[config.mk]
export PLATFORM = asap7
export DESIGN_NAME = redmule_tiler
export DESIGN_NICKNAME = d
export VERILOG_FILES = /design/src/rtl/redmule_pkg.sv /design/src/rtl/redmule_tiler_div.sv /design/src/rtl/redmule_tiler.sv
export SDC_FILE = /design/constraint.sdc
export NUM_CORES = 2
export LEC_CHECK = 0
export ABC_AREA = 1
export BUFFER_PORTS_ARGS = -buffer_cell BUFx4_ASAP7_75t_R
export CAP_MARGIN = 20
export CELL_PAD_IN_SITES_DETAIL_PLACEMENT = 1
export CELL_PAD_IN_SITES_GLOBAL_PLACEMENT = 2
export CORE_ASPECT_RATIO = 2
export CORE_MARGIN = 1
export CORE_UTILIZATION = 28
export CORNER = TC
export CTS_BUF_LIST = BUFx8_ASAP7_75t_R
export DETAILED_ROUTE_END_ITERATION = 10
export PLACE_DENSITY = 0.68
export RECOVER_POWER = 50
export SLEW_MARGIN = 20
export SYNTH_ARGS = -nofsm -noshare
export SYNTH_HDL_FRONTEND = slang
export SYNTH_SLANG_ARGS = --single-unit
[constraint.sdc]
# times in ps, capacitances in fF
create_clock -name clk_i -period 2290 [get_ports clk_i]
set_input_delay 572.5 -clock clk_i [delete_from_list [all_inputs] [get_ports clk_i]]
set_output_delay 572.5 -clock clk_i [all_outputs]
set_load 5 [all_outputs]
[src/rtl/redmule_pkg.sv]
// Shared RedMulE constants, register-file indices and job tiler types.
// The tiler's optional grant handshake is enabled with REDMULE_TILER_STALL_EN.
package redmule_pkg;

    localparam int unsigned ARRAY_WIDTH  = 12;
    localparam int unsigned ARRAY_HEIGHT = 4;
    localparam int unsigned PIPE_REGS    = 3;
    localparam int unsigned BITW         = 16;
    localparam int unsigned ADDR_W       = 32;
    localparam int unsigned REDMULE_REGS = 19;
    localparam int unsigned TILE         = (PIPE_REGS + 1) * ARRAY_HEIGHT;

    // Job register file layout shared with the controller and scheduler
    localparam logic [4:0] REG_X_ADDR       = 5'd0;
    localparam logic [4:0] REG_W_ADDR       = 5'd1;
    localparam logic [4:0] REG_Y_ADDR       = 5'd2;
    localparam logic [4:0] REG_Z_ADDR       = 5'd3;
    localparam logic [4:0] REG_X_ITERS      = 5'd4;
    localparam logic [4:0] REG_W_ITERS      = 5'd5;
    localparam logic [4:0] REG_LEFTOVERS    = 5'd6;
    localparam logic [4:0] REG_LEFT_PARAMS  = 5'd7;
    localparam logic [4:0] REG_X_D1_STRIDE  = 5'd8;
    localparam logic [4:0] REG_W_TOT_LEN    = 5'd9;
    localparam logic [4:0] REG_TOT_X_READ   = 5'd10;
    localparam logic [4:0] REG_W_D0_STRIDE  = 5'd11;
    localparam logic [4:0] REG_YZ_TOT_LEN   = 5'd12;
    localparam logic [4:0] REG_YZ_D0_STRIDE = 5'd13;
    localparam logic [4:0] REG_YZ_D2_STRIDE = 5'd14;
    localparam logic [4:0] REG_X_ROWS_OFFS  = 5'd15;
    localparam logic [4:0] REG_X_SLOTS      = 5'd16;
    localparam logic [4:0] REG_IN_TOT_LEN   = 5'd17;
    localparam logic [4:0] REG_OP_SELECTION = 5'd18;

    typedef enum logic [2:0] {
        TILER_IDLE  = 3'd0,
        TILER_DIV_M = 3'd1,
        TILER_DIV_N = 3'd2,
        TILER_DIV_K = 3'd3,
        TILER_MUL   = 3'd4,
        TILER_WRITE = 3'd5,
        TILER_DONE  = 3'd6
    } tiler_state_e;

    typedef struct packed {
        logic [15:0] m;
        logic [15:0] n;
        logic [15:0] k;
        logic [31:0] x_addr;
        logic [31:0] w_addr;
        logic [31:0] y_addr;
        logic [31:0] z_addr;
        logic [31:0] op_sel;
    } tiler_job_t;

    // Leftovers that only ever reach the 8-bit LEFTOVERS fields are kept narrow
    typedef struct packed {
        logic [15:0] xr_it;
        logic [7:0]  xr_lo;
        logic [15:0] xc_it;
        logic [15:0] xc_lo;
        logic [15:0] wc_it;
        logic [7:0]  wc_lo;
        logic [31:0] st;
        logic [31:0] wt;
        logic [31:0] tx;
        logic [31:0] zd2;
        logic [31:0] xro;
        logic [31:0] intot;
    } tiler_res_t;

    function automatic logic [15:0] ceil_quot(input logic [15:0] q, input logic [15:0] r);
        return q + {15'd0, |r};
    endfunction

endpackage

[src/rtl/redmule_tiler_div.sv]
// Sequential restoring divider, one quotient bit per cycle; the last bit is
// presented combinationally in the cycle o_valid is high.
module redmule_tiler_div #(
    parameter int unsigned W = 16
) (
    input  logic         i_clk,
    input  logic         i_rst_n,
    input  logic         i_clear,
    input  logic         i_start,
    input  logic [W-1:0] i_dividend,
    input  logic [W-1:0] i_divisor,
    output logic         o_valid,
    output logic [W-1:0] o_quot,
    output logic [W-1:0] o_rem
);

    localparam int unsigned CW = $clog2(W) + 1;
    localparam logic [CW-1:0] LAST_STEP = CW'(W - 1);

    logic [W-1:0]  r_rem;
    logic [W-1:0]  r_dq;
    logic [W-1:0]  r_dsr;
    logic [CW-1:0] r_cnt;
    logic          r_active;

    logic [W-1:0] w_rem_cur;
    logic [W-1:0] w_dq_cur;
    logic [W-1:0] w_dsr_cur;
    logic [W:0]   w_trial;
    logic         w_fits;
    logic [W-1:0] w_diff;
    logic [W-1:0] w_rem_nxt;
    logic [W-1:0] w_dq_nxt;

    // Dividend bits shift out of the top of r_dq while quotient bits shift in below
    assign w_rem_cur = i_start ? '0 : r_rem;
    assign w_dq_cur  = i_start ? i_dividend : r_dq;
    assign w_dsr_cur = i_start ? i_divisor : r_dsr;
    assign w_trial   = {w_rem_cur, w_dq_cur[W-1]};
    assign w_fits    = w_trial >= {1'b0, w_dsr_cur};
    assign w_diff    = w_trial[W-1:0] - w_dsr_cur;
    assign w_rem_nxt = w_fits ? w_diff : w_trial[W-1:0];
    assign w_dq_nxt  = {w_dq_cur[W-2:0], w_fits};

    assign o_valid = r_active && !i_start && (r_cnt == LAST_STEP);
    assign o_quot  = w_dq_nxt;
    assign o_rem   = w_rem_nxt;

    always_ff @(posedge i_clk or negedge i_rst_n) begin
        if (!i_rst_n) begin
            r_rem    <= '0;
            r_dq     <= '0;
            r_dsr    <= '0;
            r_cnt    <= '0;
            r_active <= 1'b0;
        end else if (i_clear) begin
            r_cnt    <= '0;
            r_active <= 1'b0;
        end else if (i_start) begin
            r_rem    <= w_rem_nxt;
            r_dq     <= w_dq_nxt;
            r_dsr    <= i_divisor;
            r_cnt    <= CW'(1);
            r_active <= 1'b1;
        end else if (r_active) begin
            r_rem <= w_rem_nxt;
            r_dq  <= w_dq_nxt;
            r_cnt <= r_cnt + CW'(1);
            if (r_cnt == LAST_STEP) begin
                r_active <= 1'b0;
            end
        end
    end

endmodule

[src/rtl/redmule_tiler.sv]
// Turns (M, N, K), base addresses and an op word into the 19 RedMulE job registers.
// Define REDMULE_TILER_STALL_EN to add the reg_gnt_i write handshake.
module redmule_tiler #(
    parameter int unsigned ARRAY_WIDTH  = redmule_pkg::ARRAY_WIDTH,
    parameter int unsigned ARRAY_HEIGHT = redmule_pkg::ARRAY_HEIGHT,
    parameter int unsigned PIPE_REGS    = redmule_pkg::PIPE_REGS,
    parameter int unsigned BITW         = redmule_pkg::BITW,
    parameter int unsigned ADDR_W       = redmule_pkg::ADDR_W,
    parameter int unsigned NREGS        = redmule_pkg::REDMULE_REGS
) (
    input  logic              clk_i,
    input  logic              rst_ni,
    input  logic              clear_i,
    input  logic              start_i,
    input  logic [15:0]       m_size_i,
    input  logic [15:0]       n_size_i,
    input  logic [15:0]       k_size_i,
    input  logic [ADDR_W-1:0] x_addr_i,
    input  logic [ADDR_W-1:0] w_addr_i,
    input  logic [ADDR_W-1:0] y_addr_i,
    input  logic [ADDR_W-1:0] z_addr_i,
    input  logic [31:0]       op_sel_i,
`ifdef REDMULE_TILER_STALL_EN
    input  logic              reg_gnt_i,
`endif
    output logic              busy_o,
    output logic              reg_we_o,
    output logic [4:0]        reg_idx_o,
    output logic [31:0]       reg_wdata_o,
    output logic              done_o,
    output logic              err_o
);

    import redmule_pkg::*;

    localparam int unsigned TILE_SZ  = (PIPE_REGS + 1) * ARRAY_HEIGHT;
    localparam int unsigned EB       = BITW / 8;
    localparam logic [31:0] EB_W     = 32'(EB);
    localparam logic [31:0] AW_EB    = 32'(ARRAY_WIDTH * EB);
    localparam logic [4:0]  LAST_IDX = 5'(NREGS - 1);
    localparam logic [4:0]  LAST_MUL = 5'd5;

    tiler_state_e r_state;
    tiler_job_t   r_job;
    tiler_res_t   r_res;
    logic [4:0]   r_cnt;
    logic         r_err;

    tiler_job_t   w_job_in;
    logic         w_zero_dim;
    logic         w_gnt;
    logic         w_div_start;
    logic [15:0]  w_div_dividend;
    logic [15:0]  w_div_divisor;
    logic         w_div_valid;
    logic [15:0]  w_div_quot;
    logic [15:0]  w_div_rem;
    logic [31:0]  w_mul_a;
    logic [15:0]  w_mul_b;
    logic [31:0]  w_prod;
    logic [31:0]  w_wdata;

`ifdef REDMULE_TILER_STALL_EN
    assign w_gnt = reg_gnt_i;
`else
    assign w_gnt = 1'b1;
`endif

    assign w_job_in = '{
        m:      m_size_i,
        n:      n_size_i,
        k:      k_size_i,
        x_addr: 32'(x_addr_i),
        w_addr: 32'(w_addr_i),
        y_addr: 32'(y_addr_i),
        z_addr: 32'(z_addr_i),
        op_sel: op_sel_i
    };
    assign w_zero_dim = (m_size_i == '0) || (n_size_i == '0) || (k_size_i == '0);

    // One divider serves all three DIV states; each kicks it off in its first cycle
    always_comb begin
        w_div_start    = 1'b0;
        w_div_dividend = r_job.m;
        w_div_divisor  = 16'(ARRAY_WIDTH);
        case (r_state)
            TILER_DIV_M: begin
                w_div_start = (r_cnt == 5'd0);
            end
            TILER_DIV_N: begin
                w_div_start    = (r_cnt == 5'd0);
                w_div_dividend = r_job.n;
                w_div_divisor  = 16'(TILE_SZ);
            end
            TILER_DIV_K: begin
                w_div_start    = (r_cnt == 5'd0);
                w_div_dividend = r_job.k;
                w_div_divisor  = 16'(TILE_SZ);
            end
            default: ;
        endcase
    end

    redmule_tiler_div #(
        .W (16)
    ) i_div (
        .i_clk      (clk_i),
        .i_rst_n    (rst_ni),
        .i_clear    (clear_i),
        .i_start    (w_div_start),
        .i_dividend (w_div_dividend),
        .i_divisor  (w_div_divisor),
        .o_valid    (w_div_valid),
        .o_quot     (w_div_quot),
        .o_rem      (w_div_rem)
    );

    // Shared multiplier schedule; WT and TX consume ST produced in the first step
    always_comb begin
        w_mul_a = 32'(r_res.xr_it);
        w_mul_b = r_res.wc_it;
        case (r_cnt)
            5'd1: begin w_mul_a = r_res.st;          w_mul_b = r_job.n;     end
            5'd2: begin w_mul_a = r_res.st;          w_mul_b = r_res.xc_it; end
            5'd3: begin w_mul_a = AW_EB;             w_mul_b = r_job.k;     end
            5'd4: begin w_mul_a = AW_EB;             w_mul_b = r_job.n;     end
            5'd5: begin w_mul_a = 32'(r_res.xr_it);  w_mul_b = r_res.xc_it; end
            default: ;
        endcase
    end
    assign w_prod = w_mul_a * 32'(w_mul_b);

    always_comb begin
        w_wdata = '0;
        case (r_cnt)
            REG_X_ADDR:       w_wdata = r_job.x_addr;
            REG_W_ADDR:       w_wdata = r_job.w_addr;
            REG_Y_ADDR:       w_wdata = r_job.y_addr;
            REG_Z_ADDR:       w_wdata = r_job.z_addr;
            REG_X_ITERS:      w_wdata = {r_res.xr_it, r_res.xc_it};
            REG_W_ITERS:      w_wdata = {r_res.xc_it, r_res.wc_it};
            REG_LEFTOVERS:    w_wdata = {r_res.xr_lo, r_res.xc_lo[7:0], r_res.xc_lo[7:0], r_res.wc_lo};
            REG_LEFT_PARAMS:  w_wdata = {r_res.st[15:0], 1'b0, (r_job.n < 16'(ARRAY_HEIGHT)),
                                         (r_job.k < 16'(TILE_SZ)), 13'd0};
            REG_X_D1_STRIDE:  w_wdata = 32'(r_job.n) * EB_W;
            REG_W_TOT_LEN:    w_wdata = r_res.wt;
            REG_TOT_X_READ:   w_wdata = r_res.tx;
            REG_W_D0_STRIDE:  w_wdata = 32'(r_job.k) * EB_W;
            REG_YZ_TOT_LEN:   w_wdata = r_res.st;
            REG_YZ_D0_STRIDE: w_wdata = 32'(r_job.k) * EB_W;
            REG_YZ_D2_STRIDE: w_wdata = r_res.zd2;
            REG_X_ROWS_OFFS:  w_wdata = r_res.xro;
            REG_X_SLOTS:      w_wdata = (32'(r_res.xc_lo) + 32'(ARRAY_HEIGHT - 1)) / 32'(ARRAY_HEIGHT);
            REG_IN_TOT_LEN:   w_wdata = r_res.intot;
            REG_OP_SELECTION: w_wdata = r_job.op_sel;
            default:          w_wdata = '0;
        endcase
    end

    assign busy_o      = (r_state != TILER_IDLE);
    assign reg_we_o    = (r_state == TILER_WRITE);
    assign reg_idx_o   = reg_we_o ? r_cnt : 5'd0;
    assign reg_wdata_o = reg_we_o ? w_wdata : 32'd0;
    assign done_o      = (r_state == TILER_DONE);
    assign err_o       = done_o & r_err;

    // r_cnt marks the first DIV cycle, steps the MUL schedule and is the WRITE index
    always_ff @(posedge clk_i or negedge rst_ni) begin
        if (!rst_ni) begin
            r_state <= TILER_IDLE;
            r_job   <= '0;
            r_res   <= '0;
            r_cnt   <= '0;
            r_err   <= 1'b0;
        end else if (clear_i) begin
            r_state <= TILER_IDLE;
            r_cnt   <= '0;
            r_err   <= 1'b0;
        end else begin
            case (r_state)
                TILER_IDLE: begin
                    if (start_i) begin
                        r_job <= w_job_in;
                        r_cnt <= '0;
                        if (w_zero_dim) begin
                            r_err   <= 1'b1;
                            r_state <= TILER_DONE;
                        end else begin
                            r_err   <= 1'b0;
                            r_state <= TILER_DIV_M;
                        end
                    end
                end
                TILER_DIV_M, TILER_DIV_N, TILER_DIV_K: begin
                    if (r_cnt == 5'd0) begin
                        r_cnt <= 5'd1;
                    end
                    if (w_div_valid) begin
                        r_cnt <= '0;
                        if (r_state == TILER_DIV_M) begin
                            r_res.xr_it <= ceil_quot(w_div_quot, w_div_rem);
                            r_res.xr_lo <= w_div_rem[7:0];
                            r_state     <= TILER_DIV_N;
                        end else if (r_state == TILER_DIV_N) begin
                            r_res.xc_it <= ceil_quot(w_div_quot, w_div_rem);
                            r_res.xc_lo <= w_div_rem;
                            r_state     <= TILER_DIV_K;
                        end else begin
                            r_res.wc_it <= ceil_quot(w_div_quot, w_div_rem);
                            r_res.wc_lo <= w_div_rem[7:0];
                            r_state     <= TILER_MUL;
                        end
                    end
                end
                TILER_MUL: begin
                    case (r_cnt)
                        5'd0:    r_res.st    <= w_prod;
                        5'd1:    r_res.wt    <= w_prod;
                        5'd2:    r_res.tx    <= w_prod;
                        5'd3:    r_res.zd2   <= w_prod;
                        5'd4:    r_res.xro   <= w_prod;
                        default: r_res.intot <= w_prod;
                    endcase
                    if (r_cnt == LAST_MUL) begin
                        r_cnt   <= '0;
                        r_state <= TILER_WRITE;
                    end else begin
                        r_cnt <= r_cnt + 5'd1;
                    end
                end
                TILER_WRITE: begin
                    if (w_gnt) begin
                        if (r_cnt == LAST_IDX) begin
                            r_state <= TILER_DONE;
                        end else begin
                            r_cnt <= r_cnt + 5'd1;
                        end
                    end
                end
                TILER_DONE: begin
                    r_state <= TILER_IDLE;
                end
                default: begin
                    r_state <= TILER_IDLE;
                end
            endcase
        end
    end

endmodule

-- Word level (Yosys, flattened, before mapping)
Index checks and enable logic that the tools add are counted.
- register bits after elaboration: 543
- input bits: 212
- output and inout bits: 41
- add/subtract/negate cells: 5
- multiply operators: 1
- order comparisons: 3
- equal/unequal tests: 31
- multiplexer cells: 43
- bitwise operators: 5
- reductions and logical operators: 39
- operators with widths (kind ; number):
    case mux 32 bit (18 select lines) ; 1
    two-way mux 16 bit ; 8
    case mux 32 bit (2 select lines) ; 1
    two-way mux 5 bit ; 11
    zero test 16 bit ; 3
    case mux 16 bit (3 select lines) ; 1
    == test 5 x 4 -> 1 bit, second input constant ; 9
    multiplier 32 x 16 -> 32 bit ; 1
    two-way mux 32 bit ; 1
    case mux 16 bit (2 select lines) ; 1
    two-way mux 3 bit ; 8
    AND reduction 3 bit ; 7
    == test 5 x 3 -> 1 bit, second input constant ; 4
    case mux 5 bit (4 select lines) ; 1
    adder 16 x 2 -> 17 bit, second input constant ; 1
    greater-or-equal comparator 17 x 16 -> 1 bit ; 1
    adder 16 x 1 -> 16 bit ; 1
    less-than comparator 16 x 3 -> 1 bit, second input constant ; 1
    less-than comparator 16 x 5 -> 1 bit, second input constant ; 1
    OR reduction 16 bit ; 1
    subtractor 16 bit ; 1
    == test 5 bit, second input constant ; 3
    case mux 3 bit (4 select lines) ; 1
    AND reduction 4 bit ; 3
    other kinds (26) ; 56

-- Longest topological paths before layout
- word-level depth: 9
- mapped depth: 41
- gate-level depth less buffers: 37

-- Modules after synthesis
A second synthesis with hierarchy kept.
- cells, all modules: 4864
- area total of the unflattened synthesis: 619.183 um^2
- modules (own cells, without submodules) (module ; instances ; cells each ; area an instance (um^2) ; seq. area each (um^2)):
    redmule_tiler ; 1 ; 4297 ; 550.497 ; 185.370
    redmule_tiler_div ; 1 ; 567 ; 68.686 ; 20.470

-- Worst setup path after synthesis
OpenSTA, ideal clock, no wires.
- kind: flip-flop to flip-flop
- start: register r_cnt[4]
- end: register r_res[127] (netlist name)
- library setup time: 24.1 ps
- data arrival time: 1162.9 ps
- required time: 2265.9 ps
- setup slack: 1103.0 ps
- stages on the path, launching flop included: 41
- clock period less this slack: 1187.0 ps
- path through: DFFASRHQNx1 INVx1 OR3x1 BUFx3 INVx2 NAND2x1 NAND2x2 BUFx6f BUFx2 AOI221x1 AND2x2 INVx1 BUFx2 AND2x2 FAx1 INVx1 FAx1 INVx1 (+5 left out) NOR2x1 INVx1 NAND2x1 OR2x2 AO21x1 NOR2x1 OA22x2 AO21x1 AO221x1 AO21x1 AO21x1 AO21x1 AO21x1 AO21x1 AO21x1 AOI21x1 XOR2x2 AOI21x1
- cells in the longest elaborated chain, start to end: 4
- ends and longest elaborated chain (element ; line ; RTL):
    start, declared ; redmule_tiler.sv:46 ; logic [4:0] r_cnt;
    start signal, assigned ; redmule_tiler.sv:228 ; r_cnt <= r_cnt + 5'd1;
    start signal, assigned ; redmule_tiler.sv:236 ; r_cnt <= r_cnt + 5'd1;
    == test 5 x 3 -> 1 bit (tied with other cells) ; redmule_tiler.sv:122 ; case (r_cnt)
    OR reduction 2 bit (no source line) ; - ;
    case mux 16 bit (3 select lines) / case mux 32 bit (2 select lines) (equally long branches) ; redmule_tiler.sv:122 ;
    multiplier 32 x 16 -> 32 bit ; redmule_tiler.sv:131 ; assign w_prod = w_mul_a * 32'(w_mul_b);
    end, declared ; redmule_tiler.sv:45 ; tiler_res_t r_res;
Parallel ways exist; a longest one is shown, timed or not.
A chain may end at the register's enable or synchronous reset.

-- Final worst setup path
- start: register r_cnt[1]
- end: register r_res[93] (netlist name)
The elaborated chain is that of the path after synthesis.

==> summary.txt <==
=====================================================================================
Status                                                                   finished, violations left
Total number of yosys warnings                                                      1
Path category of the worst min-delay check                                 reg -> reg
Overall overflow remaining after global route                                       0
Endpoints failing hold                                                              0
Die X-Extent                                                                 34.90 µm
Routability-driven placement congestion ratio                                  0.6519
Post-detailed-route count of antenna-violating nets                                 0
Starting DRC count in detailed routing                                           1032
Commonest cells in the synthesized netlist                               INVx1_ASAP7_75t_R, DFFASRHQNx1_ASAP7_75t_R, NOR2x1_ASAP7_75t_R, AO21x1_ASAP7_75t_R, NAND2x1_ASAP7_75t_R
Proportion of layout cells with a drive suffix above 1                         22.37%
Largest delay contributor family on the critical path                    simple AND/OR/NAND/NOR gates
Category of the worst setup path capture point                              flip-flop
Area growth, synth to finish                                                   11.39%
Routed WL per cell                                                           4.147 µm
Sequential fraction of the synthesis area                                      33.95%
Initial cell density of the core                                               28.14%
Setup skew after layout                                                      11.42 ps
Buffer depth of the longest clock path                                              3
Maximum frequency from static timing analysis                               586.3 MHz
Area inside the core boundary                                            0.002154 mm²
Leading cell types by total area after synthesis                         DFFASRHQNx1_ASAP7_75t_R, FAx1_ASAP7_75t_R, INVx1_ASAP7_75t_R
Number of hold buffers added after cts                                              0
Routed via count divided by cell count                                          7.776
Highest signal layer in the routed design                                          M7
Unrepaired setup endpoints after global routing                                    no
Max-cap violation count                                                             0
Total routed wire length on the M2 layer                                     6.721 mm
Clock-pin slew of the registers on the worst-case setup and hold paths          19 ps
Chip Height                                                                  67.80 µm
Antenna diode count                                                                 0
DPL Wire Length                                                              20.29 mm
Slew @ Worst Pin                                                             405.3 ps
Length of routed M3 wiring                                                   14.88 mm
Global router's overall resource usage                                         12.50%
Largest stage delay on the critical path                                       130 ps
Overall via count from detail_route                                            47.21k
Post-synthesis instance total                                                    4769
Count of state elements after synthesis                                           543
Maximum number of pins on one net before global-route repair                      133
Number of distinct library cells after synthesis                                   47
Final wirelength                                                             25.18 mm
Mapped cell area                                                            606.2 µm²
Number of detailed-routing iterations run before antenna repair                     5
Area after DPL                                                              659.3 µm²
Layout Nets                                                                      5926
Tmin final                                                                    1706 ps
Clk Tree Root Cell                                                       BUFx8_ASAP7_75t_R
Accumulated negative setup slack                                                 0 ps
CP Class                                                                   reg -> reg
Share of the core filled with cells                                            31.35%
Total buffers and inverters traversed by the critical path                          5
Reg area                                                                    205.8 µm²
PortBufs                                                                          252
CTS sink cnt                                                                      543
Data arrival at the endpoint of the critical path                             1785 ps
Cell with the most instances after synthesis                             INVx1_ASAP7_75t_R
Synth top area share                                                           33.95%
Count of endpoints failing setup in the final report                                0
Wire length of the first global-routing pass                                 33.50 mm
Summed area of non-filler cells in the final layout                         675.3 µm²
Maximum fanout encountered on the critical timing path                             26
Total die area                                                           0.002367 mm²
M4 wire length                                                               1.420 mm
Resized Gates After CTS                                                             0
Most repeated library cell on the critical path                          AO21x1_ASAP7_75t_R
Violations in the final reports                                          max-slew violations
Slew HR                                                                       -26.64%
Critical Path Slowest Stage Cell                                         NAND2x1_ASAP7_75t_R
Category of the worst setup path launch point                               flip-flop
Boundary Pins                                                                     253
Most used flip-flop cell after synthesis                                 DFFASRHQNx1_ASAP7_75t_R
DRC violations left                                                                 0
H-Tree Depth                                                                        2
Async S/R FF share, synth                                                      100.0%
CP Data Required Time                                                         2370 ps
Clock tree from TritonCTS                                                        done
Total of fill cells in the finished design                                     12.12k
Cell type with the largest total area after synthesis                    DFFASRHQNx1_ASAP7_75t_R
Worst-case register-to-register setup slack                                    584 ps
Via count of the first global-routing pass                                     43.49k
Clock latency of the later-clocked register in the worst-skew pair             103 ps
Post-synthesis area per instance                                           0.1271 µm²
Number of rows in the core area                                                   243
Final Max Tran Viols                                                              369
Period Utilization, post-route                                                 74.48%
TritonCTS Buffers                                                                  58
Area taken by multi-input logic gates                                       339.9 µm²
Post-CTS setup buffer count                                                         0
=====================================================================================
## path summary, 6_finish.rpt
| path | start | cells after the start | to |
|---|---|---|---|
| max reg2reg | r_cnt[1] | 35 | r_res[93] |
| max | r_cnt[1] | 35 | r_res[93] |
| min reg2reg | r_res[243] | 1 | r_res[243] |
| max in group asynchronous | rst_ni | 4 | r_job[202] |
| min | r_res[243] | 1 | r_res[243] |
| min in group asynchronous | rst_ni | 1 | r_job[157] |
## cell families (layout without fill, tap and decap cells)
group	Yosys count	in the layout	share of synthesized area, %
XOR/XNOR	170	170	4.512
adder cells (fa/ha/maj)	294	294	9.887
AO/OA/AOI/OAI	1033	1033	18.52
flip-flops	543	543	33.95
AND/OR/NAND/NOR	1553	1553	23.19
other	1	543	0.007215
buffers and inverters	1175	1327	9.923
## cells in the final DEF (no fill, tap or decap), types with 41 or more instances in the layout
cell type	n
INVx1_ASAP7_75t_R	896
DFFASRHQNx1_ASAP7_75t_R	543
TIEHIx1_ASAP7_75t_R	543
NOR2x1_ASAP7_75t_R	427
AO21x1_ASAP7_75t_R	390
NAND2x1_ASAP7_75t_R	360
AND2x2_ASAP7_75t_R	319
FAx1_ASAP7_75t_R	293
BUFx4_ASAP7_75t_R	250
AND3x1_ASAP7_75t_R	231
OA21x2_ASAP7_75t_R	212
XOR2x2_ASAP7_75t_R	120
AOI21x1_ASAP7_75t_R	107
OR3x1_ASAP7_75t_R	96
BUFx8_ASAP7_75t_R	80
AO32x1_ASAP7_75t_R	64
OAI21x1_ASAP7_75t_R	56
BUFx3_ASAP7_75t_R	48
XNOR2x2_ASAP7_75t_R	44
AOI22x1_ASAP7_75t_R	43
AO221x1_ASAP7_75t_R	41
OA22x2_ASAP7_75t_R	41
## worst register-to-register path, delay by kind of cell, from the launching register on
family                     cells  stage delay, ps
and+or+nand+nor               10             500
AOI/OAI and AO/OA             13             417
buffers and inverters          5             263
adders and majority gates      3             225
xor gates and xnor gates       4             158
DFF                            1             123
## cell type report
| class | count | area share, % |
|---|---|---|
| clock buffers | 80 | 2.073 |
| flip-flops and latches | 543 | 30.48 |
| clock inverters | 22 | 0.1792 |
| multi-input cells | 3050 | 50.34 |
| well taps | 608 | 2.626 |
| tie cells | 543 | 3.517 |
| repair buffers | 324 | 4.901 |
| inverters | 901 | 5.877 |
## flip-flops by register name, summed over array words and instances (netlist names)
name            flops
i_div.r_active      1
r_state             3
r_cnt               5
i_div.r_rem        16
r_job             208
i_div.r_dsr        16
i_div.r_cnt         5
i_div.r_dq         16
r_err               1
r_res             272
## routing by layer
metal  GRT usage [%]  up-vias
M1                 -    15310
M2             19.95    28560
M3             31.59     2761
M4             1.775      556
M5             6.253        9
M6           0.02605       10
M7            0.3284        -
## per-stage QoR
stage               hold WS (ps)  setup WS (ps)  cells
CTS                        58.19          669.3   6063
floorplan                  54.81           1103   5311
global route               59.69          550.5   6071
detailed placement         58.56          675.8   5961
global placement           57.50          705.0   5958
finish                     58.73          584.4   6071
Power is not shown: default switching activity piles up to over one toggle a cycle in this logic, so the estimate is an artifact.
